The PDK used here is IHP SG13G2 with a modified .lib file: the timing, capacitance and power values were changed, while the .lef, .gds and wire RC files are unchanged. All results below are for the modified .lib, and differ from what the original PDK gives.

[src/rtl/alu_pkg.sv]
// Shared definitions for the ALU: opcode encoding and default data width.
package alu_pkg;

    // Default operand/result width.
    localparam int ALU_WIDTH = 8;

    // Operation select encoding, matching the 4-bit ALU_Sel bus.
    typedef enum logic [3:0] {
        ALU_ADD  = 4'b0000,
        ALU_SUB  = 4'b0001,
        ALU_MUL  = 4'b0010,
        ALU_DIV  = 4'b0011,
        ALU_SHL  = 4'b0100,
        ALU_SHR  = 4'b0101,
        ALU_ROL  = 4'b0110,
        ALU_ROR  = 4'b0111,
        ALU_AND  = 4'b1000,
        ALU_OR   = 4'b1001,
        ALU_XOR  = 4'b1010,
        ALU_NOR  = 4'b1011,
        ALU_NAND = 4'b1100,
        ALU_XNOR = 4'b1101,
        ALU_GT   = 4'b1110,
        ALU_EQ   = 4'b1111
    } alu_op_e;

endpackage

[src/rtl/alu_if.sv]
// Operand/result bundle of the ALU plus the clock/reset bundle used by the harness.
interface intf
    import alu_pkg::*;
#(
    parameter int WIDTH = ALU_WIDTH
) ();
    logic [WIDTH-1:0] A;
    logic [WIDTH-1:0] B;
    logic [3:0]       ALU_Sel;
    logic [WIDTH-1:0] ALU_Out;
    logic             CarryOut;

    // Driver side: supplies operands, observes registered results.
    modport master (
        output A,
        output B,
        output ALU_Sel,
        input  ALU_Out,
        input  CarryOut
    );

    // ALU side: consumes operands, drives registered results.
    modport slave (
        input  A,
        input  B,
        input  ALU_Sel,
        output ALU_Out,
        output CarryOut
    );
endinterface


[src/rtl/alu_core.sv]
// Purely combinational ALU datapath: selects one of sixteen operations and
// always reports the carry out of A+B regardless of the selected operation.
module alu_core
    import alu_pkg::*;
#(
    parameter int WIDTH = ALU_WIDTH
) (
    input  logic [WIDTH-1:0] a_i,
    input  logic [WIDTH-1:0] b_i,
    input  alu_op_e          sel_i,
    output logic [WIDTH-1:0] result_o,
    output logic             carry_o
);

    localparam logic [WIDTH-1:0] ZERO_W = {WIDTH{1'b0}};
    localparam logic [WIDTH-1:0] ONE_W  = {{(WIDTH-1){1'b0}}, 1'b1};

    logic [WIDTH:0] sum_s;

    // Widened sum: low bits feed the ADD result, top bit is the carry for every opcode.
    always_comb begin
        sum_s   = {1'b0, a_i} + {1'b0, b_i};
        carry_o = sum_s[WIDTH];
    end

    // Operation decode; arithmetic results keep only the low WIDTH bits.
    always_comb begin
        result_o = ZERO_W;
        case (sel_i)
            ALU_ADD:  result_o = sum_s[WIDTH-1:0];
            ALU_SUB:  result_o = a_i - b_i;
            ALU_MUL:  result_o = a_i * b_i;
            ALU_DIV: begin
                // Divide-by-zero yields zero rather than an undefined quotient.
                if (b_i == ZERO_W) begin
                    result_o = ZERO_W;
                end else begin
                    result_o = a_i / b_i;
                end
            end
            ALU_SHL:  result_o = {a_i[WIDTH-2:0], 1'b0};
            ALU_SHR:  result_o = {1'b0, a_i[WIDTH-1:1]};
            ALU_ROL:  result_o = {a_i[WIDTH-2:0], a_i[WIDTH-1]};
            ALU_ROR:  result_o = {a_i[0], a_i[WIDTH-1:1]};
            ALU_AND:  result_o = a_i & b_i;
            ALU_OR:   result_o = a_i | b_i;
            ALU_XOR:  result_o = a_i ^ b_i;
            ALU_NOR:  result_o = ~(a_i | b_i);
            ALU_NAND: result_o = ~(a_i & b_i);
            ALU_XNOR: result_o = ~(a_i ^ b_i);
            ALU_GT:   result_o = (a_i > b_i)  ? ONE_W : ZERO_W;
            ALU_EQ:   result_o = (a_i == b_i) ? ONE_W : ZERO_W;
            default:  result_o = ZERO_W;
        endcase
    end

endmodule

[src/rtl/alu.sv]
// Registered ALU: combinational core followed by a single output register
// stage, giving a fixed one-cycle latency with no input-to-output path.
module alu
    import alu_pkg::*;
#(
    parameter int WIDTH = ALU_WIDTH
) (
    input  logic clk,
    input  logic rst_n,
    intf.slave   bus
);

    logic [WIDTH-1:0] result_s;
    logic             carry_s;
    logic [WIDTH-1:0] alu_out_d;
    logic [WIDTH-1:0] alu_out_q;
    logic             carry_d;
    logic             carry_q;

    alu_core #(
        .WIDTH (WIDTH)
    ) u_core (
        .a_i      (bus.A),
        .b_i      (bus.B),
        .sel_i    (alu_op_e'(bus.ALU_Sel)),
        .result_o (result_s),
        .carry_o  (carry_s)
    );

    // Next-state of the output register is simply the core result.
    always_comb begin
        alu_out_d = result_s;
        carry_d   = carry_s;
    end

    // Output register with synchronous active-low reset overriding any operation.
    always_ff @(posedge clk) begin
        if (!rst_n) begin
            alu_out_q <= {WIDTH{1'b0}};
            carry_q   <= 1'b0;
        end else begin
            alu_out_q <= alu_out_d;
            carry_q   <= carry_d;
        end
    end

    assign bus.ALU_Out  = alu_out_q;
    assign bus.CarryOut = carry_q;

endmodule

[src/flat_wrapper.sv]
// flat-port wrapper written by rule: the top's interface ports become plain ports
module alu_flat import alu_pkg::*;
#(
    parameter int WIDTH = ALU_WIDTH
)
  (clk, rst_n, bus_A, bus_B, bus_ALU_Sel, bus_ALU_Out, bus_CarryOut);
  intf #(.WIDTH(WIDTH)) bus_i ();
  input  logic clk;
  input  logic rst_n;
  input wire logic [$bits(bus_i.A)-1:0] bus_A;
  input wire logic [$bits(bus_i.B)-1:0] bus_B;
  input wire logic [$bits(bus_i.ALU_Sel)-1:0] bus_ALU_Sel;
  output wire logic [$bits(bus_i.ALU_Out)-1:0] bus_ALU_Out;
  output wire logic [$bits(bus_i.CarryOut)-1:0] bus_CarryOut;
  assign bus_i.A = bus_A;
  assign bus_i.B = bus_B;
  assign bus_i.ALU_Sel = bus_ALU_Sel;
  assign bus_ALU_Out = bus_i.ALU_Out;
  assign bus_CarryOut = bus_i.CarryOut;
  alu #(.WIDTH(WIDTH)) u_core (.clk(clk), .rst_n(rst_n), .bus(bus_i));
endmodule
[config.mk]
export PLATFORM = ihp-sg13g2
export DESIGN_NAME = alu_flat
export DESIGN_NICKNAME = d
export VERILOG_FILES = /design/src/rtl/alu_pkg.sv /design/src/rtl/alu_if.sv /design/src/rtl/alu_core.sv /design/src/rtl/alu.sv /design/src/flat_wrapper.sv
export SDC_FILE = /design/constraint.sdc
export NUM_CORES = 1
export LEC_CHECK = 0
export BUFFER_PORTS_ARGS = -buffer_cell sg13g2_buf_2
export CAP_MARGIN = 20
export CORE_MARGIN = 30
export CORE_UTILIZATION = 45
export CTS_BUF_LIST = sg13g2_buf_4 sg13g2_buf_8
export CTS_CLUSTER_SIZE = 6
export DETAILED_ROUTE_END_ITERATION = 12
export LIB_FILES = /design/modified/sg13g2_stdcell_typ_1p20V_25C.lib
export PLACE_DENSITY_LB_ADDON = 0.12
export SYNTH_ARGS = -nofsm -noshare
export SYNTH_HDL_FRONTEND = slang
export SYNTH_HIERARCHICAL = 1
export SYNTH_SLANG_ARGS = --single-unit
[constraint.sdc]
create_clock -name clk -period 5.6 [get_ports clk]
set_clock_uncertainty 0.05 [all_clocks]
set_input_delay 1.4 -clock clk [delete_from_list [all_inputs] [get_ports clk]]
set_output_delay 1.4 -clock clk [all_outputs]
set_load 0.1 [all_outputs]
[ihp-sg13g2_excerpts/config.mk]
# Excerpt of ihp-sg13g2/config.mk
# The design's config.mk overrides what is set with ?=.
export DONT_USE_CELLS += \
sg13g2_lgcp_1 \
sg13g2_sighold \
sg13g2_slgcp_1 \
sg13g2_dfrbp_2
export CORE_MARGIN ?= 17.5
export PLACE_DENSITY ?= 0.65
export MIN_ROUTING_LAYER    ?= Metal2
export MAX_ROUTING_LAYER    ?= Metal5
[ihp-sg13g2_excerpts/tech.lef]
# Excerpt of ihp-sg13g2/lef/sg13g2_tech.lef
LAYER Metal2
  TYPE ROUTING ;
  DIRECTION VERTICAL ;
  PITCH 0.48 ;
  WIDTH 0.20 ;
END Metal2
LAYER Metal3
  TYPE ROUTING ;
  DIRECTION HORIZONTAL ;
  PITCH 0.42 ;
  WIDTH 0.20 ;
END Metal3
LAYER Metal4
  TYPE ROUTING ;
  DIRECTION VERTICAL ;
  PITCH 0.48 ;
  WIDTH 0.20 ;
END Metal4
LAYER Metal5
  TYPE ROUTING ;
  DIRECTION HORIZONTAL ;
  PITCH 0.42 ;
  WIDTH 0.20 ;
END Metal5
# Excerpt of ihp-sg13g2/lef/sg13g2_stdcell.lef
SITE CoreSite
  CLASS CORE ;
  SIZE 0.48 BY 3.78 ;
END CoreSite
[ihp-sg13g2_excerpts/setRC.tcl]
# Excerpt of ihp-sg13g2/setRC.tcl
# kohm/um and pF/um, for estimates until the routed wires are extracted.
set_layer_rc -layer Metal2 -resistance 2.53519E-03 -capacitance 1.69121E-04
set_layer_rc -layer Metal3 -resistance 1.54329E-03 -capacitance 1.82832E-04
set_layer_rc -layer Metal4 -resistance 6.31424E-04 -capacitance 1.66454E-04
set_layer_rc -layer Metal5 -resistance 6.84051E-04 -capacitance 8.57431E-05
set_wire_rc -signal -resistance 2.07259E-03 -capacitance 1.73072E-04
set_wire_rc -clock -resistance 2.48603E-03 -capacitance 1.44812E-04
[ihp-sg13g2_excerpts/modified/cells.lib]
/* modified .lib: these are not the original PDK's values */
/* Excerpt of the modified library that the flow read. Cells: for some kinds of gate, the type with
   the most instances after synthesis of run 1. It also covers part of the worst setup path after
   synthesis of run 1. Some of that path's arcs have their delay table, with only the index points
   near the path's slews and loads. Of an arc's conditions, only those that set its delay on the
   path are kept. The other tables are samples, cut to their first index points. Everything else is
   left out. */
/* /design/modified/sg13g2_stdcell_typ_1p20V_25C.lib (modified) */
library (sg13g2_stdcell_typ_1p20V_25C) {
  delay_model : table_lookup;
  capacitive_load_unit (1,pf);
  leakage_power_unit : "1pW";
  time_unit : "1ns";
  voltage_unit : "1V";
  input_threshold_pct_fall : 50;
  input_threshold_pct_rise : 50;
  nom_voltage : 1.2;
  output_threshold_pct_fall : 50;
  output_threshold_pct_rise : 50;
  slew_lower_threshold_pct_fall : 20;
  slew_lower_threshold_pct_rise : 20;
  slew_upper_threshold_pct_fall : 80;
  slew_upper_threshold_pct_rise : 80;
  power_lut_template (POWER_7x7ds1) {
    variable_1 : input_transition_time;
    variable_2 : total_output_net_capacitance;
  }
  lu_table_template (TIMING_DELAY_7x7ds1) {
    variable_1 : input_net_transition;
    variable_2 : total_output_net_capacitance;
  }
  cell (sg13g2_a21o_2) {
    area : 14.5152;
    pin (X) {
      direction : "output";
      function : "((A1*A2)+B1)";
      timing () {
        related_pin : "A1";
        timing_sense : positive_unate;
        timing_type : combinational;
        when : "!B1";
        cell_fall (TIMING_DELAY_7x7ds1) {
          index_1 ("0.0186, 0.0966, 0.174");
          index_2 ("0.001, 0.0468");
          values ( \
            "0.116168, 0.192407", \
            "0.146876, 0.22352", \
            "0.169711, 0.247857" \
          );
        }
      }
    }
    pin (A1) {
      direction : "input";
      capacitance : 0.00289873;
      rise_capacitance : 0.00286464;
      fall_capacitance : 0.00293283;
    }
    pin (A2) {
      direction : "input";
      capacitance : 0.00289238;
      rise_capacitance : 0.00291945;
      fall_capacitance : 0.00286531;
    }
    pin (B1) {
      direction : "input";
      capacitance : 0.00274853;
      rise_capacitance : 0.00279527;
      fall_capacitance : 0.00270179;
    }
  }
  cell (sg13g2_a21oi_1) {
    area : 9.072;
    cell_leakage_power : 241.546;
    pin (Y) {
      direction : "output";
      function : "!((A1*A2)+B1)";
    }
    pin (A1) {
      direction : "input";
      capacitance : 0.00301392;
      rise_capacitance : 0.00298592;
      fall_capacitance : 0.00304192;
    }
    pin (A2) {
      direction : "input";
      capacitance : 0.00304949;
      rise_capacitance : 0.00309582;
      fall_capacitance : 0.00300316;
    }
    pin (B1) {
      direction : "input";
      capacitance : 0.00287829;
      rise_capacitance : 0.0029488;
      fall_capacitance : 0.00280779;
    }
  }
  cell (sg13g2_and2_1) {
    area : 9.072;
    cell_leakage_power : 275.22;
    pin (X) {
      direction : "output";
      function : "(A*B)";
    }
    pin (A) {
      direction : "input";
      capacitance : 0.00241543;
      rise_capacitance : 0.00241715;
      fall_capacitance : 0.0024137;
    }
    pin (B) {
      direction : "input";
      capacitance : 0.00240931;
      rise_capacitance : 0.00246002;
      fall_capacitance : 0.0023586;
    }
  }
  cell (sg13g2_and3_2) {
    area : 12.7008;
    pin (X) {
      direction : "output";
      function : "(A*B*C)";
      timing () {
        related_pin : "B";
        timing_sense : positive_unate;
        timing_type : combinational;
        cell_fall (TIMING_DELAY_7x7ds1) {
          index_1 ("0.0186, 0.0966");
          index_2 ("0.001, 0.0468");
          values ( \
            "0.0720332, 0.132917", \
            "0.108877, 0.17049" \
          );
        }
      }
    }
    pin (A) {
      direction : "input";
      capacitance : 0.00242674;
      rise_capacitance : 0.00242319;
      fall_capacitance : 0.00243028;
    }
    pin (B) {
      direction : "input";
      capacitance : 0.00239776;
      rise_capacitance : 0.00244229;
      fall_capacitance : 0.00235324;
    }
    pin (C) {
      direction : "input";
      capacitance : 0.00240145;
      rise_capacitance : 0.00245666;
      fall_capacitance : 0.00234623;
    }
  }
  cell (sg13g2_buf_1) {
    area : 7.2576;
    cell_leakage_power : 289.031;
    pin (X) {
      direction : "output";
      function : "A";
    }
    pin (A) {
      direction : "input";
      capacitance : 0.00192388;
      rise_capacitance : 0.00194882;
      fall_capacitance : 0.00189894;
    }
  }
  cell (sg13g2_buf_4) {
    area : 14.5152;
    pin (X) {
      direction : "output";
      function : "A";
      timing () {
        related_pin : "A";
        timing_sense : positive_unate;
        timing_type : combinational;
        cell_fall (TIMING_DELAY_7x7ds1) {
          index_1 ("0.0186, 0.0966");
          index_2 ("0.001, 0.0936");
          values ( \
            "0.0512046, 0.10385", \
            "0.081873, 0.135345" \
          );
        }
      }
    }
    pin (A) {
      direction : "input";
      capacitance : 0.00314683;
      rise_capacitance : 0.00328032;
      fall_capacitance : 0.00301334;
    }
  }
  cell (sg13g2_dfrbpq_1) {
    area : 48.9888;
    cell_leakage_power : 801.51;
    pin (Q) {
      direction : "output";
      function : "IQ";
      timing () {
        related_pin : "CLK";
        timing_sense : non_unate;
        timing_type : rising_edge;
        cell_rise (TIMING_DELAY_7x7ds1) {
          index_1 ("0.0186, 0.0966, 0.174");
          index_2 ("0.001, 0.0234");
          values ( \
            "0.121923, 0.172814", \
            "0.151229, 0.202568", \
            "0.171251, 0.222495" \
          );
        }
      }
    }
    pin (CLK) {
      direction : "input";
      capacitance : 0.00290816;
      rise_capacitance : 0.00311782;
      fall_capacitance : 0.00266357;
    }
    pin (D) {
      direction : "input";
      capacitance : 0.0014906;
      rise_capacitance : 0.00148001;
      fall_capacitance : 0.00150121;
    }
    pin (RESET_B) {
      direction : "input";
      capacitance : 0.00534099;
      rise_capacitance : 0.00535142;
      fall_capacitance : 0.0053323;
    }
    ff (IQ,IQN) {
      clear : "RESET_B'";
      clocked_on : "CLK";
      next_state : "D";
    }
  }
  cell (sg13g2_inv_1) {
    area : 5.4432;
    cell_leakage_power : 92.6147;
    pin (Y) {
      direction : "output";
      function : "!(A)";
      timing () {
        related_pin : "A";
        timing_sense : negative_unate;
        timing_type : combinational;
        cell_rise (TIMING_DELAY_7x7ds1) {
          index_1 ("0.0186, 0.0966, 0.174");
          index_2 ("0.001, 0.0234");
          values ( \
            "0.0162461, 0.0670686", \
            "0.0314684, 0.100629", \
            "0.0390728, 0.127214" \
          );
        }
      }
    }
    pin (A) {
      direction : "input";
      capacitance : 0.00246601;
      rise_capacitance : 0.00251051;
      fall_capacitance : 0.00242151;
    }
  }
  cell (sg13g2_mux2_1) {
    area : 18.144;
    cell_leakage_power : 638.018;
    pin (X) {
      direction : "output";
      function : "(!S*A0)+(S*A1)";
      timing () {
        related_pin : "A0";
        timing_sense : positive_unate;
        timing_type : combinational;
        cell_rise (TIMING_DELAY_7x7ds1) {
          index_1 ("0.0186, 0.0966, 0.174");
          index_2 ("0.001, 0.0234");
          values ( \
            "0.0606548, 0.114873", \
            "0.08792, 0.142394", \
            "0.106474, 0.161633" \
          );
        }
      }
    }
    pin (A0) {
      direction : "input";
      capacitance : 0.00214102;
      rise_capacitance : 0.00217372;
      fall_capacitance : 0.00210832;
    }
    pin (A1) {
      direction : "input";
      capacitance : 0.00222115;
      rise_capacitance : 0.00225371;
      fall_capacitance : 0.00218859;
    }
    pin (S) {
      direction : "input";
      capacitance : 0.00388874;
      rise_capacitance : 0.00392437;
      fall_capacitance : 0.0038531;
    }
  }
  cell (sg13g2_nand2_1) {
    area : 7.2576;
    cell_leakage_power : 123.493;
    pin (Y) {
      direction : "output";
      function : "!(A*B)";
      internal_power () {
        related_pin : "B";
        rise_power (POWER_7x7ds1) {
          index_1 ("0.0186, 0.0966");
          index_2 ("0.001, 0.0234, 0.039");
          values ( \
            "0.00374039, 0.0040233, 0.00397597", \
            "0.00344787, 0.00376227, 0.00377224" \
          );
        }
      }
    }
    pin (A) {
      direction : "input";
      capacitance : 0.00239532;
      rise_capacitance : 0.00242994;
      fall_capacitance : 0.0023607;
    }
    pin (B) {
      direction : "input";
      capacitance : 0.00247184;
      rise_capacitance : 0.0025697;
      fall_capacitance : 0.00237397;
    }
  }
  cell (sg13g2_nand4_1) {
    area : 10.8864;
    pin (Y) {
      direction : "output";
      function : "!(A*B*C*D)";
      timing () {
        related_pin : "C";
        timing_sense : negative_unate;
        timing_type : combinational;
        cell_fall (TIMING_DELAY_7x7ds1) {
          index_1 ("0.0186, 0.0966");
          index_2 ("0.001, 0.0234, 0.039");
          values ( \
            "0.061768, 0.200549, 0.296104", \
            "0.0817752, 0.22394, 0.31982" \
          );
        }
      }
    }
    pin (A) {
      direction : "input";
      capacitance : 0.00238295;
      rise_capacitance : 0.00240905;
      fall_capacitance : 0.00235685;
    }
    pin (B) {
      direction : "input";
      capacitance : 0.00249858;
      rise_capacitance : 0.00257879;
      fall_capacitance : 0.00241836;
    }
    pin (C) {
      direction : "input";
      capacitance : 0.00251413;
      rise_capacitance : 0.00260489;
      fall_capacitance : 0.00242337;
    }
    pin (D) {
      direction : "input";
      capacitance : 0.00248945;
      rise_capacitance : 0.00259065;
      fall_capacitance : 0.00238826;
    }
  }
  cell (sg13g2_nor2_1) {
    area : 7.2576;
    cell_leakage_power : 219.747;
    pin (Y) {
      direction : "output";
      function : "!(A+B)";
    }
    pin (A) {
      direction : "input";
      capacitance : 0.00273661;
      rise_capacitance : 0.00271096;
      fall_capacitance : 0.00276226;
    }
    pin (B) {
      direction : "input";
      capacitance : 0.00262715;
      rise_capacitance : 0.00269349;
      fall_capacitance : 0.00256081;
    }
  }
  cell (sg13g2_nor2_2) {
    area : 10.8864;
    pin (Y) {
      direction : "output";
      function : "!(A+B)";
      timing () {
        related_pin : "B";
        timing_sense : negative_unate;
        timing_type : combinational;
        cell_rise (TIMING_DELAY_7x7ds1) {
          index_1 ("0.0186, 0.0966");
          index_2 ("0.001, 0.0234");
          values ( \
            "0.0338564, 0.108256", \
            "0.0562275, 0.145234" \
          );
        }
      }
    }
    pin (A) {
      direction : "input";
      capacitance : 0.00522299;
      rise_capacitance : 0.00518184;
      fall_capacitance : 0.00526414;
    }
    pin (B) {
      direction : "input";
      capacitance : 0.00504389;
      rise_capacitance : 0.00517601;
      fall_capacitance : 0.00491176;
    }
  }
  cell (sg13g2_o21ai_1) {
    area : 9.072;
    cell_leakage_power : 355.858;
    pin (Y) {
      direction : "output";
      function : "!((A1+A2)*B1)";
      timing () {
        related_pin : "A2";
        timing_sense : negative_unate;
        timing_type : combinational;
        cell_fall (TIMING_DELAY_7x7ds1) {
          index_1 ("0.0186, 0.0966");
          index_2 ("0.001, 0.0234");
          values ( \
            "0.0503327, 0.171101", \
            "0.080084, 0.215988" \
          );
        }
      }
      internal_power () {
        related_pin : "B1";
        rise_power (POWER_7x7ds1) {
          index_1 ("0.0186, 0.0966, 0.174");
          index_2 ("0.001, 0.0234");
          values ( \
            "0.00293444, 0.0038243", \
            "0.00266869, 0.00341533", \
            "0.00292561, 0.00316469" \
          );
        }
      }
    }
    pin (A1) {
      direction : "input";
      capacitance : 0.00360756;
      rise_capacitance : 0.00370667;
      fall_capacitance : 0.00350844;
    }
    pin (A2) {
      direction : "input";
      capacitance : 0.00357444;
      rise_capacitance : 0.00377447;
      fall_capacitance : 0.00337442;
    }
    pin (B1) {
      direction : "input";
      capacitance : 0.0034343;
      rise_capacitance : 0.00353059;
      fall_capacitance : 0.00333801;
    }
  }
  cell (sg13g2_or2_1) {
    area : 9.072;
    cell_leakage_power : 206.811;
    pin (X) {
      direction : "output";
      function : "(A+B)";
    }
    pin (A) {
      direction : "input";
      capacitance : 0.00264156;
      rise_capacitance : 0.00263145;
      fall_capacitance : 0.00265166;
    }
    pin (B) {
      direction : "input";
      capacitance : 0.00245792;
      rise_capacitance : 0.00251339;
      fall_capacitance : 0.00240244;
    }
  }
  cell (sg13g2_or3_1) {
    area : 12.7008;
    pin (X) {
      direction : "output";
      function : "(A+B+C)";
      timing () {
        related_pin : "A";
        timing_sense : positive_unate;
        timing_type : combinational;
        cell_fall (TIMING_DELAY_7x7ds1) {
          index_1 ("0.0186, 0.0966, 0.174");
          index_2 ("0.001, 0.0234, 0.039");
          values ( \
            "0.107702, 0.168406, 0.199083", \
            "0.129578, 0.190408, 0.221375", \
            "0.14485, 0.206638, 0.237636" \
          );
        }
      }
    }
    pin (A) {
      direction : "input";
      capacitance : 0.00277583;
      rise_capacitance : 0.00278715;
      fall_capacitance : 0.00276452;
    }
    pin (B) {
      direction : "input";
      capacitance : 0.00270456;
      rise_capacitance : 0.00274389;
      fall_capacitance : 0.00266524;
    }
    pin (C) {
      direction : "input";
      capacitance : 0.0025713;
      rise_capacitance : 0.00267435;
      fall_capacitance : 0.00246825;
    }
  }
  cell (sg13g2_tiehi) {
    area : 7.2576;
    cell_leakage_power : 143.423;
    pin (L_HI) {
      direction : "output";
      function : "1";
    }
  }
  cell (sg13g2_xnor2_1) {
    area : 14.5152;
    cell_leakage_power : 249.302;
    pin (Y) {
      direction : "output";
      function : "!(A^B)";
      timing () {
        related_pin : "B";
        timing_sense : non_unate;
        timing_type : combinational;
        cell_rise (TIMING_DELAY_7x7ds1) {
          index_1 ("0.0186, 0.0966");
          index_2 ("0.001, 0.0234, 0.039");
          values ( \
            "0.0645818, 0.246888, 0.370219", \
            "0.103352, 0.296226, 0.419954" \
          );
        }
      }
      internal_power () {
        related_pin : "B";
        rise_power (POWER_7x7ds1) {
          index_1 ("0.0186, 0.0966, 0.174");
          index_2 ("0.001, 0.0234");
          values ( \
            "0.0109774, 0.0109318", \
            "0.0105121, 0.0107297", \
            "0.0105198, 0.0107489" \
          );
        }
      }
    }
    pin (A) {
      direction : "input";
      capacitance : 0.00573423;
      rise_capacitance : 0.00576808;
      fall_capacitance : 0.00570037;
    }
    pin (B) {
      direction : "input";
      capacitance : 0.00519008;
      rise_capacitance : 0.0052118;
      fall_capacitance : 0.00516835;
    }
  }
}
The following results are with the modified .lib, not the original.
==> Cells and area after synthesis of run 1, for the excerpt's cell types <==
{ "synth_cells_by_type": {"columns": ["cell_type", "n", "area_um2"], "rows": [
  ["nand2_1", 109, 791.1],
  ["o21ai_1", 91, 825.6],
  ["nor2_1", 85, 616.9],
  ["a21oi_1", 77, 698.5],
  ["buf_1", 54, 391.9],
  ["xnor2_1", 51, 740.3],
  ["inv_1", 39, 212.3],
  ["and2_1", 27, 244.9],
  ["nand4_1", 15, 163.3],
  ["mux2_1", 12, 217.7],
  ["buf_4", 11, 159.7],
  ["or2_1", 10, 90.7],
  ["dfrbpq_1", 9, 440.9],
  ["or3_1", 8, 101.6],
  ["a21o_2", 2, 29.0],
  ["and3_2", 2, 25.4],
  ["nor2_2", 2, 21.8],
  ["tiehi", 1, 7.3],
  ["other types (22)", 293, 3495.1],
  ["total", 898, 9274.0]
]} }

==> Cell delays on the worst setup path before layout of run 1 <==
No wires, ideal clock.
{ "synth_launch": {"path_type": "input -> register", "port_arrival_ns": 1.4000} }
{ "synth_path_arcs": {"columns": ["cell_type", "arc", "edges", "input_slew_ns", "load_pF", "arc_delay_ns", "t_out_ns"], "rows": [
  ["buf_16", "A to X", "fall to fall", 0.0000, 0.0226, 0.0477, 1.4477],
  ["or4_1", "A to X", "fall to fall", 0.0161, 0.0030, 0.1566, 1.6042],
  ["buf_4", "A to X", "fall to fall", 0.0341, 0.0153, 0.0655, 1.6697],
  ["nor2_2", "B to Y", "fall to rise", 0.0224, 0.0202, 0.0992, 1.7689],
  ["and4_1", "A to X", "rise to rise", 0.1110, 0.0050, 0.1504, 1.9192],
  ["nand4_1", "C to Y", "rise to fall", 0.0448, 0.0077, 0.1105, 2.0297],
  ["a221oi_1", "B1 to Y", "fall to rise", 0.0976, 0.0033, 0.1431, 2.1728],
  ["buf_4", "A to X", "rise to rise", 0.1116, 0.0187, 0.1091, 2.2819],
  ["a21o_2", "B1 to X", "rise to rise", 0.0325, 0.0038, 0.0669, 2.3488],
  ["o21ai_1", "A2 to Y", "rise to fall", 0.0271, 0.0030, 0.0645, 2.4132],
  ["a221oi_1", "A1 to Y", "fall to rise", 0.0568, 0.0033, 0.1412, 2.5544],
  ["buf_4", "A to X", "rise to rise", 0.1113, 0.0226, 0.1117, 2.6661],
  ["[7 not listed]", null, null, null, null, null, null],
  ["a21oi_2", "A2 to Y", "fall to rise", 0.0282, 0.0052, 0.0668, 3.7401],
  ["xnor2_1", "B to Y", "rise to rise", 0.0669, 0.0184, 0.2352, 3.9753],
  ["a221oi_1", "B1 to Y", "rise to fall", 0.2493, 0.0026, 0.1205, 4.0959],
  ["a21o_1", "B1 to X", "fall to fall", 0.0968, 0.0028, 0.1277, 4.2236],
  ["or4_1", "A to X", "fall to fall", 0.0279, 0.0087, 0.1778, 4.4014],
  ["a21o_2", "A1 to X", "fall to fall", 0.0489, 0.0101, 0.1432, 4.5446],
  ["and3_2", "B to X", "fall to fall", 0.0413, 0.0059, 0.0893, 4.6339],
  ["o21ai_1", "A2 to Y", "fall to rise", 0.0277, 0.0086, 0.1479, 4.7818],
  ["and4_1", "B to X", "rise to rise", 0.1576, 0.0061, 0.1793, 4.9610],
  ["a221oi_1", "A2 to Y", "rise to fall", 0.0483, 0.0028, 0.0759, 5.0369],
  ["or3_1", "A to X", "fall to fall", 0.0708, 0.0024, 0.1260, 5.1630],
  ["and2_1", "B to X", "fall to fall", 0.0264, 0.0015, 0.0610, 5.2240]
]} }
{ "synth_capture": {"t_arrival_ns": 5.2240, "t_required_ns": 5.4594, "slack_ns": 0.2354} }

The following results are with the modified .lib, not the original.
==> flow_metrics.env, run 1 <==
export IMPL_status="finished, violations left"
export IMPL_violations="negative setup slack"
export IMPL_synth_ff_type="dfrbpq_1"
export IMPL_synth_area_top_cells="o21ai_1 (8.9%), nand2_1 (8.5%), xnor2_1 (8.0%)"
export IMPL_fin_nets=1046
export IMPL_yosys_warnings=5
export IMPL_cts_tree="built"
export IMPL_crit_top_cell="a221oi_1"
export IMPL_area_growth_pct=10.5
export IMPL_dp_hpwl_um=22200
export IMPL_drv_slew=0
export IMPL_dieArea_um2=41400
export IMPL_yosysTopAreaCellShare=0.0890
export IMPL_hold_violations=0
export IMPL_path_class="input pin to flop"
export IMPL_p_per_area_nw_per_um2=74.8
export IMPL_fin_crit_ns=5.60
export IMPL_p_int_mw=0.496
export IMPL_grt_pass1_wl_um=41000
export IMPL_cts_buffers=3
export IMPL_synth_simple_gate_area_frac=0.387
export IMPL_routed_wirelength_um=27600
export IMPL_synth_most_common_cell="nand2_1"
export IMPL_root_buffer="buf_8"
export IMPL_vias=7058
export IMPL_setup_ws_ns=-0.00258
export IMPL_yosysTopAreaCell="o21ai_1"
export IMPL_detail_route_antenna_nets=0
export IMPL_period_share=1.00
export IMPL_antenna_cells=0
export IMPL_wl_metal2_um=13100
export IMPL_gp_congestion=0.539
export IMPL_p_clk_frac=0.133
export IMPL_coreArea_um2=20000
export IMPL_initial_core_util=0.464
export IMPL_synthTopCellsByCount="nand2_1 (109), o21ai_1 (91), nor2_1 (85), a21oi_1 (77), buf_1 (54)"
export IMPL_p_sw_mw=0.268
export IMPL_drv_fanout=0
export IMPL_synth_compound_area_frac=0.302
export IMPL_synth_comb_area_leader="simple AND/OR/NAND/NOR gates"
export IMPL_setup_worst_path_end_class="flop"
export IMPL_hold_path_class="input pin to flop"
export IMPL_grt_pass1_vias=6302
export IMPL_clkTransAtPathRegs_ns=0.02
export IMPL_route_metal3_wl_um=12100
export IMPL_cpMaxStageDelayCell="and4_2"
export IMPL_place_ws_ns=-0.252
export IMPL_die_w_um=204
export IMPL_synthCells=898
export IMPL_worstSetupStartpointType="input pin"
export IMPL_first_pass_iters=5
export IMPL_max_stage_delay_ns=0.24
export IMPL_maxCapViolations=0
export IMPL_cts_sinks=9
export IMPL_comb_power_share=0.658
export IMPL_drc_errors=0
export IMPL_synth_area_mux_share=0.0235
export IMPL_ys_seq_elements=9
export IMPL_htreeDepth=1
export IMPL_die_h_um=204
export IMPL_synth_cell_type_count=40
export IMPL_boundaryPins=31
export IMPL_tightest_slew_ns=0.358
export IMPL_p_seq_frac=0.209
export IMPL_synth_xor_area_frac=0.117
export IMPL_track_usage=0.0818
export IMPL_antenna_found_initial=0
export IMPL_p_leak_nw=1540
export IMPL_crit_arrival_ns=5.56
export IMPL_port_buffers=30
export IMPL_syn_cell_area_um2=9280
export IMPL_drtIter0Drc=529
export IMPL_rsz0062_at_grt="true"
export IMPL_grt_max_degree=9
export IMPL_final_core_util=0.512
export IMPL_finalSetupViolations=1
export IMPL_vdd_drop_max_v=0.000765
export IMPL_max_slew_margin_rel=0.857
export IMPL_overflow=0
export IMPL_power_total_mw=0.766
export IMPL_syn_area_per_cell_um2=10.3
export IMPL_nFillCells=1284
export IMPL_p_sw_frac=0.350
export IMPL_worstPathRequired_ns=5.56
export IMPL_tap_cells=0
export IMPL_clockBufferDepth=2
export IMPL_post_drt_wl_per_cell_um=27.0
export IMPL_drive_above_1_share=0.0850
export IMPL_tns_ns=-0.00258
export IMPL_rows=37
export IMPL_fmax_mhz=178
export IMPL_metal4WireLength_um=2360
export IMPL_cp_max_fo=7
export IMPL_via_per_inst=6.90
export IMPL_seq_area_frac_synth=0.0475
export IMPL_top_layer="Metal5"
metrics by stage:
stage / instances / area [um^2] / hold slack (ns)
4_1_cts: 982 / 9790 / 1.39
6_report: 1023 / 10200 / 1.39
5_1_grt: 1023 / 10200 / 1.39
3_5_place_dp: 964 / 9580 / 1.49
3_3_place_gp: 964 / 9580 / 1.49
2_1_floorplan: 906 / 9330 / 1.48
power by group through the flow:
| stage | logic [mW] | registers, mW | clock network [mW] |
|---|---|---|---|
| 3_3_place_gp | 0.448 | 0.161 | 0 |
| 2_1_floorplan | 0.350 | 0.184 | 0 |
| 5_1_grt | 0.537 | 0.161 | 0.104 |
| 4_1_cts | 0.464 | 0.160 | 0.102 |
| 3_5_place_dp | 0.454 | 0.161 | 0 |
| 6_report | 0.504 | 0.160 | 0.102 |
logic make-up (layout without fill, tap and decap cells):
kind of cell	after synthesis	after routing
AOI/OAI and AO/OA	268	268
xor gates and xnor gates	75	75
other	1	9
DFF	9	9
and+or+nand+nor	401	401
muxes	12	12
buffers and inverters	132	249
worst paths after layout:
kind	from	end	cells past startpoint
worst max-delay path	bus_B[4]	u_core/bus.ALU_Out[0]$_SDFF_PN0_	32
worst min-delay path	rst_n	u_core/bus.CarryOut$_SDFF_PN0_	2
state kept, by name, indices dropped and copies added, names as in the netlist:
name / cells
u_core/bus.ALU_Out: 8
u_core/bus.CarryOut: 1
repair_timing:
| action | 4_1_cts | 5_1_grt |
|---|---|---|
| setup buffers | 14 | 42 |
| hold buffers | 0 | 0 |
| gates resized for setup | 1 | 25 |
| setup endpoints to repair | 1 | 1 |
| pin swaps | 10 | 45 |
area by class of cell:
cell class	count	area, um^2	share of cell area
repair buffers	204	1660	0.162
tie cells	9	65.3	0.00637
inverters	41	230	0.0225
flip-flops and latches	9	441	0.0430
multi-input cells	756	7760	0.758
clock buffers	4	85.3	0.00832
layout by cell type, fill, tap and decap left out, types with 30 or more instances in the layout:
cell type and instances:
nand2_1 108, buf_2 48, o21ai_1 91, a22oi_1 32, xnor2_1 51, a21o_1 30, inv_1 39, a21oi_1 73
nor2_1 85, a221oi_1 33, buf_1 151, nand3_1 44
critical path: cells and delay by family:
family | cells | cell delay [ns]
xor gates and xnor gates | 1 | 0.19
muxes | 1 | 0.13
and+or+nand+nor | 11 | 1.68
AOI/OAI and AO/OA | 13 | 1.66
buffers and inverters | 6 | 0.50
routing by layer:
metal,up-vias,global-route usage
Metal1,3399,-
Metal2,3245,0.203
Metal3,402,0.130
Metal4,12,0.00274
Metal5,-,0
Note: power is estimated with default switching activity, not from simulation.
==> inputs of run 2 (changes only) <==
--- a/config.mk
+++ b/config.mk
@@ -5,8 +5,9 @@
 export SDC_FILE = /design/constraint.sdc
 export NUM_CORES = 1
 export LEC_CHECK = 0
+export ABC_CLOCK_PERIOD_IN_PS = 5600
 export BUFFER_PORTS_ARGS = -buffer_cell sg13g2_buf_2
-export CAP_MARGIN = 20
+export CORE_ASPECT_RATIO = 0.9
 export CORE_MARGIN = 30
 export CORE_UTILIZATION = 45
 export CTS_BUF_LIST = sg13g2_buf_4 sg13g2_buf_8
The following results are with the modified .lib, not the original.
==> run 2 against run 1 <==
  * The flow still finishes with violations (negative setup slack)
  * Total power increased by 2.3%
  * Sequential cell count unchanged
  * Critical path depth rose by 6
  * Core utilization is 0.98 points higher
  * Global-route usage increased by 0.33 points
  * First-iteration DRC count is 27% higher
  * Sequential power about the same
  * Cell area is 1.6% higher
  * Clock power barely moved
  * Hold slack gained 0.011 ns
  * Non-clock buffer count up 9
  * Largest cell class unchanged
==> flow_metrics.env, run 2 (same netlist as run 1, synthesis figures left out) <==
export IMPL_fmax_mhz=176
export IMPL_finalSetupViolations=1
export IMPL_vias=7221
export IMPL_antenna_cells=0
export IMPL_die_w_um=211
export IMPL_max_stage_delay_ns=0.20
export IMPL_worstSetupStartpointType="input pin"
export IMPL_drv_fanout=0
export IMPL_dieArea_um2=41500
export IMPL_period_share=1.01
export IMPL_drv_slew=0
export IMPL_dp_hpwl_um=22800
export IMPL_htreeDepth=1
export IMPL_tightest_slew_ns=0.421
export IMPL_clkTransAtPathRegs_ns=0.02
export IMPL_drive_above_1_share=0.104
export IMPL_gp_congestion=0.522
export IMPL_cts_sinks=9
export IMPL_maxCapViolations=0
export IMPL_p_leak_nw=1490
export IMPL_status="finished, violations left"
export IMPL_largest_reg_flops=8
export IMPL_final_cell_mix="buf_1 (153), nand2_1 (108), o21ai_1 (91), nor2_1 (84), a21oi_1 (68)"
export IMPL_detail_route_antenna_nets=0
export IMPL_post_drt_wl_per_cell_um=27.8
export IMPL_rsz0062_at_grt="true"
export IMPL_vdd_drop_max_v=0.00263
export IMPL_cp_max_fo=6
export IMPL_p_sw_frac=0.351
export IMPL_cpMaxStageDelayCell="or4_1"
export IMPL_p_sw_mw=0.275
export IMPL_postPlaceCellArea_um2=9620
export IMPL_tap_cells=0
export IMPL_nFillCells=1299
export IMPL_die_h_um=196
export IMPL_clockBufferDepth=2
export IMPL_p_int_mw=0.507
export IMPL_p_per_area_nw_per_um2=75.3
export IMPL_crit_arrival_ns=5.64
export IMPL_grt_pass1_wl_um=42800
export IMPL_hold_violations=0
export IMPL_p_seq_frac=0.205
export IMPL_cts_tree="built"
export IMPL_grt_max_degree=9
export IMPL_setup_worst_path_end_class="flop"
export IMPL_root_buffer="buf_8"
export IMPL_routed_wirelength_um=28700
export IMPL_via_per_inst=7.00
export IMPL_hold_path_class="input pin to flop"
export IMPL_track_usage=0.0852
export IMPL_rows=35
export IMPL_final_cells=1032
export IMPL_worstPathRequired_ns=5.56
export IMPL_coreArea_um2=19900
export IMPL_tns_ns=-0.0737
export IMPL_power_total_mw=0.784
export IMPL_grt_pass1_vias=6516
export IMPL_cts_buffers=3
export IMPL_p_clk_frac=0.134
export IMPL_first_pass_iters=5
export IMPL_place_inst=969
export IMPL_crit_top_cell="buf_2"
export IMPL_antenna_found_initial=0
export IMPL_overflow=0
export IMPL_boundaryPins=31
export IMPL_stdcell_area_um2=10400
export IMPL_port_buffers=30
export IMPL_final_common_cell="buf_1"
export IMPL_ctsHoldBuffers=0
export IMPL_setup_ws_ns=-0.0737
export IMPL_drc_errors=0
export IMPL_fin_crit_ns=5.67
export IMPL_violations="negative setup slack"
export IMPL_comb_power_share=0.661
export IMPL_worst_hold_slack_ns=1.40
export IMPL_fin_nets=1055
export IMPL_drtIter0Drc=673
export IMPL_initial_core_util=0.465
export IMPL_area_growth_pct=12.2
export IMPL_path_class="input pin to flop"
export IMPL_max_slew_margin_rel=0.832
==> run 2: changes by cell type in the layout (fill, tap and decap cells not counted), sizes merged <==
cell	before	now
buf	208	217
==> run 2: metal layers <==
| layer | global-route usage | vias to the layer above | wire (um) |
|---|---|---|---|
| Metal1 | - | 3415 | - |
| Metal5 | 0 | - | 77 |
| Metal3 | 0.139 | 401 | 12800 |
| Metal4 | 0.00314 | 8 | 2180 |
| Metal2 | 0.206 | 3397 | 13700 |
==> run 2: final timing paths <==
check / from / endpoint / depth (start not counted)
setup / recovery: bus_B[4] / u_core/bus.ALU_Out[0]$_SDFF_PN0_ / 38
hold / removal: rst_n / u_core/bus.ALU_Out[0]$_SDFF_PN0_ / 2
==> run 2: critical path, delay by kind of cell <==
kind            cells  cell delay (ns)
buf+inv            12             0.96
mux                 3             0.36
simple gates       13             1.61
compound gates     10             1.31
==> run 2: layout make-up <==
class	instances	area (um^2)	area share
Tie cell	9	65.3	0.00628
Inverter	41	230	0.0221
Clock buffer	4	85.3	0.00819
Multi-Input combinational cell	756	7850	0.754
Sequential cell	9	441	0.0424
Timing Repair Buffer	213	1740	0.167
==> run 2: what timing repair did <==
action / 4_1_cts / 5_1_grt
setup endpoints to repair: 1 / 1
setup buffers: 14 / 47
pin swaps: 9 / 48
gates resized for setup: 5 / 36
cloned: 0 / 0
hold endpoints to repair: 0 / 0
==> run 2: power by group through the flow <==
| stage | Clock (mW) | Sequential, mW | Combinational (mW) |
|---|---|---|---|
| 6_report | 0.105 | 0.160 | 0.518 |
| 5_1_grt | 0.109 | 0.161 | 0.554 |
| 4_1_cts | 0.106 | 0.160 | 0.466 |
| 3_5_place_dp | 0 | 0.161 | 0.457 |
| 3_3_place_gp | 0 | 0.161 | 0.449 |
| 2_1_floorplan | 0 | 0.184 | 0.350 |
==> run 2: stage by stage <==
stage | worst slack (ns) | utilization
3_3_place_gp | -0.0433 | 0.482
4_1_cts | 0.0113 | 0.493
3_5_place_dp | -0.264 | 0.482
6_report | -0.0737 | 0.522
5_1_grt | -0.291 | 0.522
2_1_floorplan | 0.235 | -
==> inputs of run 3 (changes only) <==
--- a/config.mk
+++ b/config.mk
@@ -5,7 +5,7 @@
 export SDC_FILE = /design/constraint.sdc
 export NUM_CORES = 1
 export LEC_CHECK = 0
-export ABC_CLOCK_PERIOD_IN_PS = 5600
+export ABC_CLOCK_PERIOD_IN_PS = 6300
 export BUFFER_PORTS_ARGS = -buffer_cell sg13g2_buf_2
 export CORE_ASPECT_RATIO = 0.9
 export CORE_MARGIN = 30
==> constraint.sdc (replaced) <==
create_clock -name clk -period 6.3 [get_ports clk]
set_clock_uncertainty 0.05 [all_clocks]
set_input_delay 1.575 -clock clk [delete_from_list [all_inputs] [get_ports clk]]
set_output_delay 1.575 -clock clk [all_outputs]
set_load 0.1 [all_outputs]
The following results are with the modified .lib, not the original.
==> run 3 against run 2 <==
  * The flow now finishes without violations
  * Sequential power decreased by 11%
  * First-iteration DRC count decreased by 23%
  * Via count decreased by 3.9%
  * Sequential cell count unchanged
  * Cell area decreased by 6.6%
  * Count of clock-buffer cells in the layout unchanged
  * Final cell count decreased by 6.0%
  * Sequential share of layout area increased by 0.30 points
  * Die area unchanged
  * Global-route usage decreased by 0.17 points
  * Total power decreased by 15%
==> flow_metrics.env, run 3 (same netlist as run 1, synthesis figures left out) <==
export IMPL_status="finished, final reports clean"
export IMPL_detail_route_antenna_nets=0
export IMPL_via_per_inst=7.15
export IMPL_overflow=0
export IMPL_critical_path_top_delay_family="compound AO/OA/AOI/OAI gates"
export IMPL_largest_reg_flops=8
export IMPL_vias=6940
export IMPL_worstSetupStartpointType="input pin"
export IMPL_max_stage_delay_ns=0.23
export IMPL_clockBufferDepth=2
export IMPL_port_buffers=30
export IMPL_die_h_um=196
export IMPL_crit_arrival_ns=6.01
export IMPL_dieArea_um2=41500
export IMPL_place_ws_ns=-0.0578
export IMPL_finalSetupViolations=0
export IMPL_coreArea_um2=19900
export IMPL_postPlaceCellArea_um2=9400
export IMPL_routed_wirelength_um=27500
export IMPL_hold_depth=2
export IMPL_p_per_area_nw_per_um2=68.2
export IMPL_drtIter0Drc=521
export IMPL_hold_path_class="input pin to flop"
export IMPL_worstPathRequired_ns=6.26
export IMPL_hold_violations=0
export IMPL_cts_buffers=3
export IMPL_crit_cells=34
export IMPL_path_class="input pin to flop"
export IMPL_max_slew_margin_rel=0.840
export IMPL_track_usage=0.0835
export IMPL_final_cell_mix="nand2_1 (109), buf_1 (108), o21ai_1 (91), nor2_1 (85), a21oi_1 (76)"
export IMPL_antenna_cells=0
export IMPL_p_leak_nw=1570
export IMPL_crit_top_cell="buf_2"
export IMPL_area_growth_pct=4.83
export IMPL_setup_ws_ns=0.254
export IMPL_crit_buf_inv=8
export IMPL_rows=35
export IMPL_first_pass_iters=4
export IMPL_fin_crit_ns=6.05
export IMPL_boundaryPins=31
export IMPL_grt_max_degree=9
export IMPL_drv_slew=0
export IMPL_drc_errors=0
export IMPL_maxCapViolations=0
export IMPL_die_w_um=211
export IMPL_cpMaxStageDelayCell="or4_1"
export IMPL_setup_worst_path_end_class="flop"
export IMPL_antenna_found_initial=0
export IMPL_holdPathEnd="u_core/bus.ALU_Out[3]$_SDFF_PN0_"
export IMPL_fin_nets=993
export IMPL_period_share=0.960
export IMPL_tap_cells=0
export IMPL_post_drt_wl_per_cell_um=28.3
export IMPL_final_common_cell="nand2_1"
export IMPL_min_from="rst_n"
export IMPL_tightest_slew_ns=0.401
export IMPL_cp_max_fo=8
export IMPL_initial_core_util=0.465
export IMPL_drive_above_1_share=0.0722
export IMPL_grt_pass1_vias=6320
export IMPL_vdd_drop_max_v=0.00290
export IMPL_htreeDepth=1
export IMPL_stdcell_area_um2=9720
export IMPL_clkTransAtPathRegs_ns=0.02
export IMPL_root_buffer="buf_8"
export IMPL_cts_tree="built"
export IMPL_grt_pass1_wl_um=41900
export IMPL_cts_sinks=9
export IMPL_dp_hpwl_um=22500
export IMPL_drv_fanout=0
export IMPL_fmax_mhz=165
export IMPL_gp_congestion=0.513
[run 3: stage by stage]
| step | setup TNS [ns] | power (mW) | utilization | hold slack, ns | instances |
|---|---|---|---|---|---|
| floorplan | 0 | 0.475 | - | 1.66 | 906 |
| global placement | 0 | 0.534 | 0.472 | 1.68 | 940 |
| detailed placement | -0.0578 | 0.542 | 0.472 | 1.68 | 940 |
| CTS | 0 | 0.636 | 0.476 | 1.57 | 944 |
| global route | -0.0833 | 0.697 | 0.488 | 1.58 | 970 |
| finish | 0 | 0.664 | 0.488 | 1.57 | 970 |
[run 3: layer usage]
layer | vias up | global-route usage | wire length, um
Metal3 | 403 | 0.137 | 12400
Metal2 | 3240 | 0.202 | 12700
Metal5 | - | 0 | 99
Metal1 | 3288 | - | -
Metal4 | 9 | 0.00261 | 2280
[run 3: timing repair]
item,in CTS,in global routing
hold buffers,0,0
endpoints found under the setup margin,0,2
resized for setup,0,3
setup buffers,0,26
[run 3: worst max path at each step]
| stage | start | end |
|---|---|---|
| final | bus_B[6] | u_core/bus.ALU_Out[0]$_SDFF_PN0_ |
| after global routing | bus_B[6] | u_core/bus.ALU_Out[0]$_SDFF_PN0_ |
| after CTS | bus_B[6] | u_core/bus.ALU_Out[0]$_SDFF_PN0_ |
| after detailed placement | bus_B[1] | u_core/bus.ALU_Out[0]$_SDFF_PN0_ |
| after global placement | bus_B[6] | u_core/bus.ALU_Out[0]$_SDFF_PN0_ |
| after floorplan | bus_B[7] | u_core/bus.ALU_Out[0]$_SDFF_PN0_ |
[run 3: power breakdown]
part / internal (mW) / total, mW / switching (mW)
Combinational: 0.206 / 0.427 / 0.221
Sequential: 0.142 / 0.142 / 0.000840
Clock: 0.0758 / 0.0937 / 0.0166
Total: 0.424 / 0.664 / 0.238
[run 3: area by class of cell]
type / count / area [um^2]
fillers: 1348 / 10200
multi-input cells: 756 / 7730
repair buffers: 151 / 1170
flip-flops and latches: 9 / 441
inverters: 41 / 230
clock buffers: 4 / 85.3
tie cells: 9 / 65.3
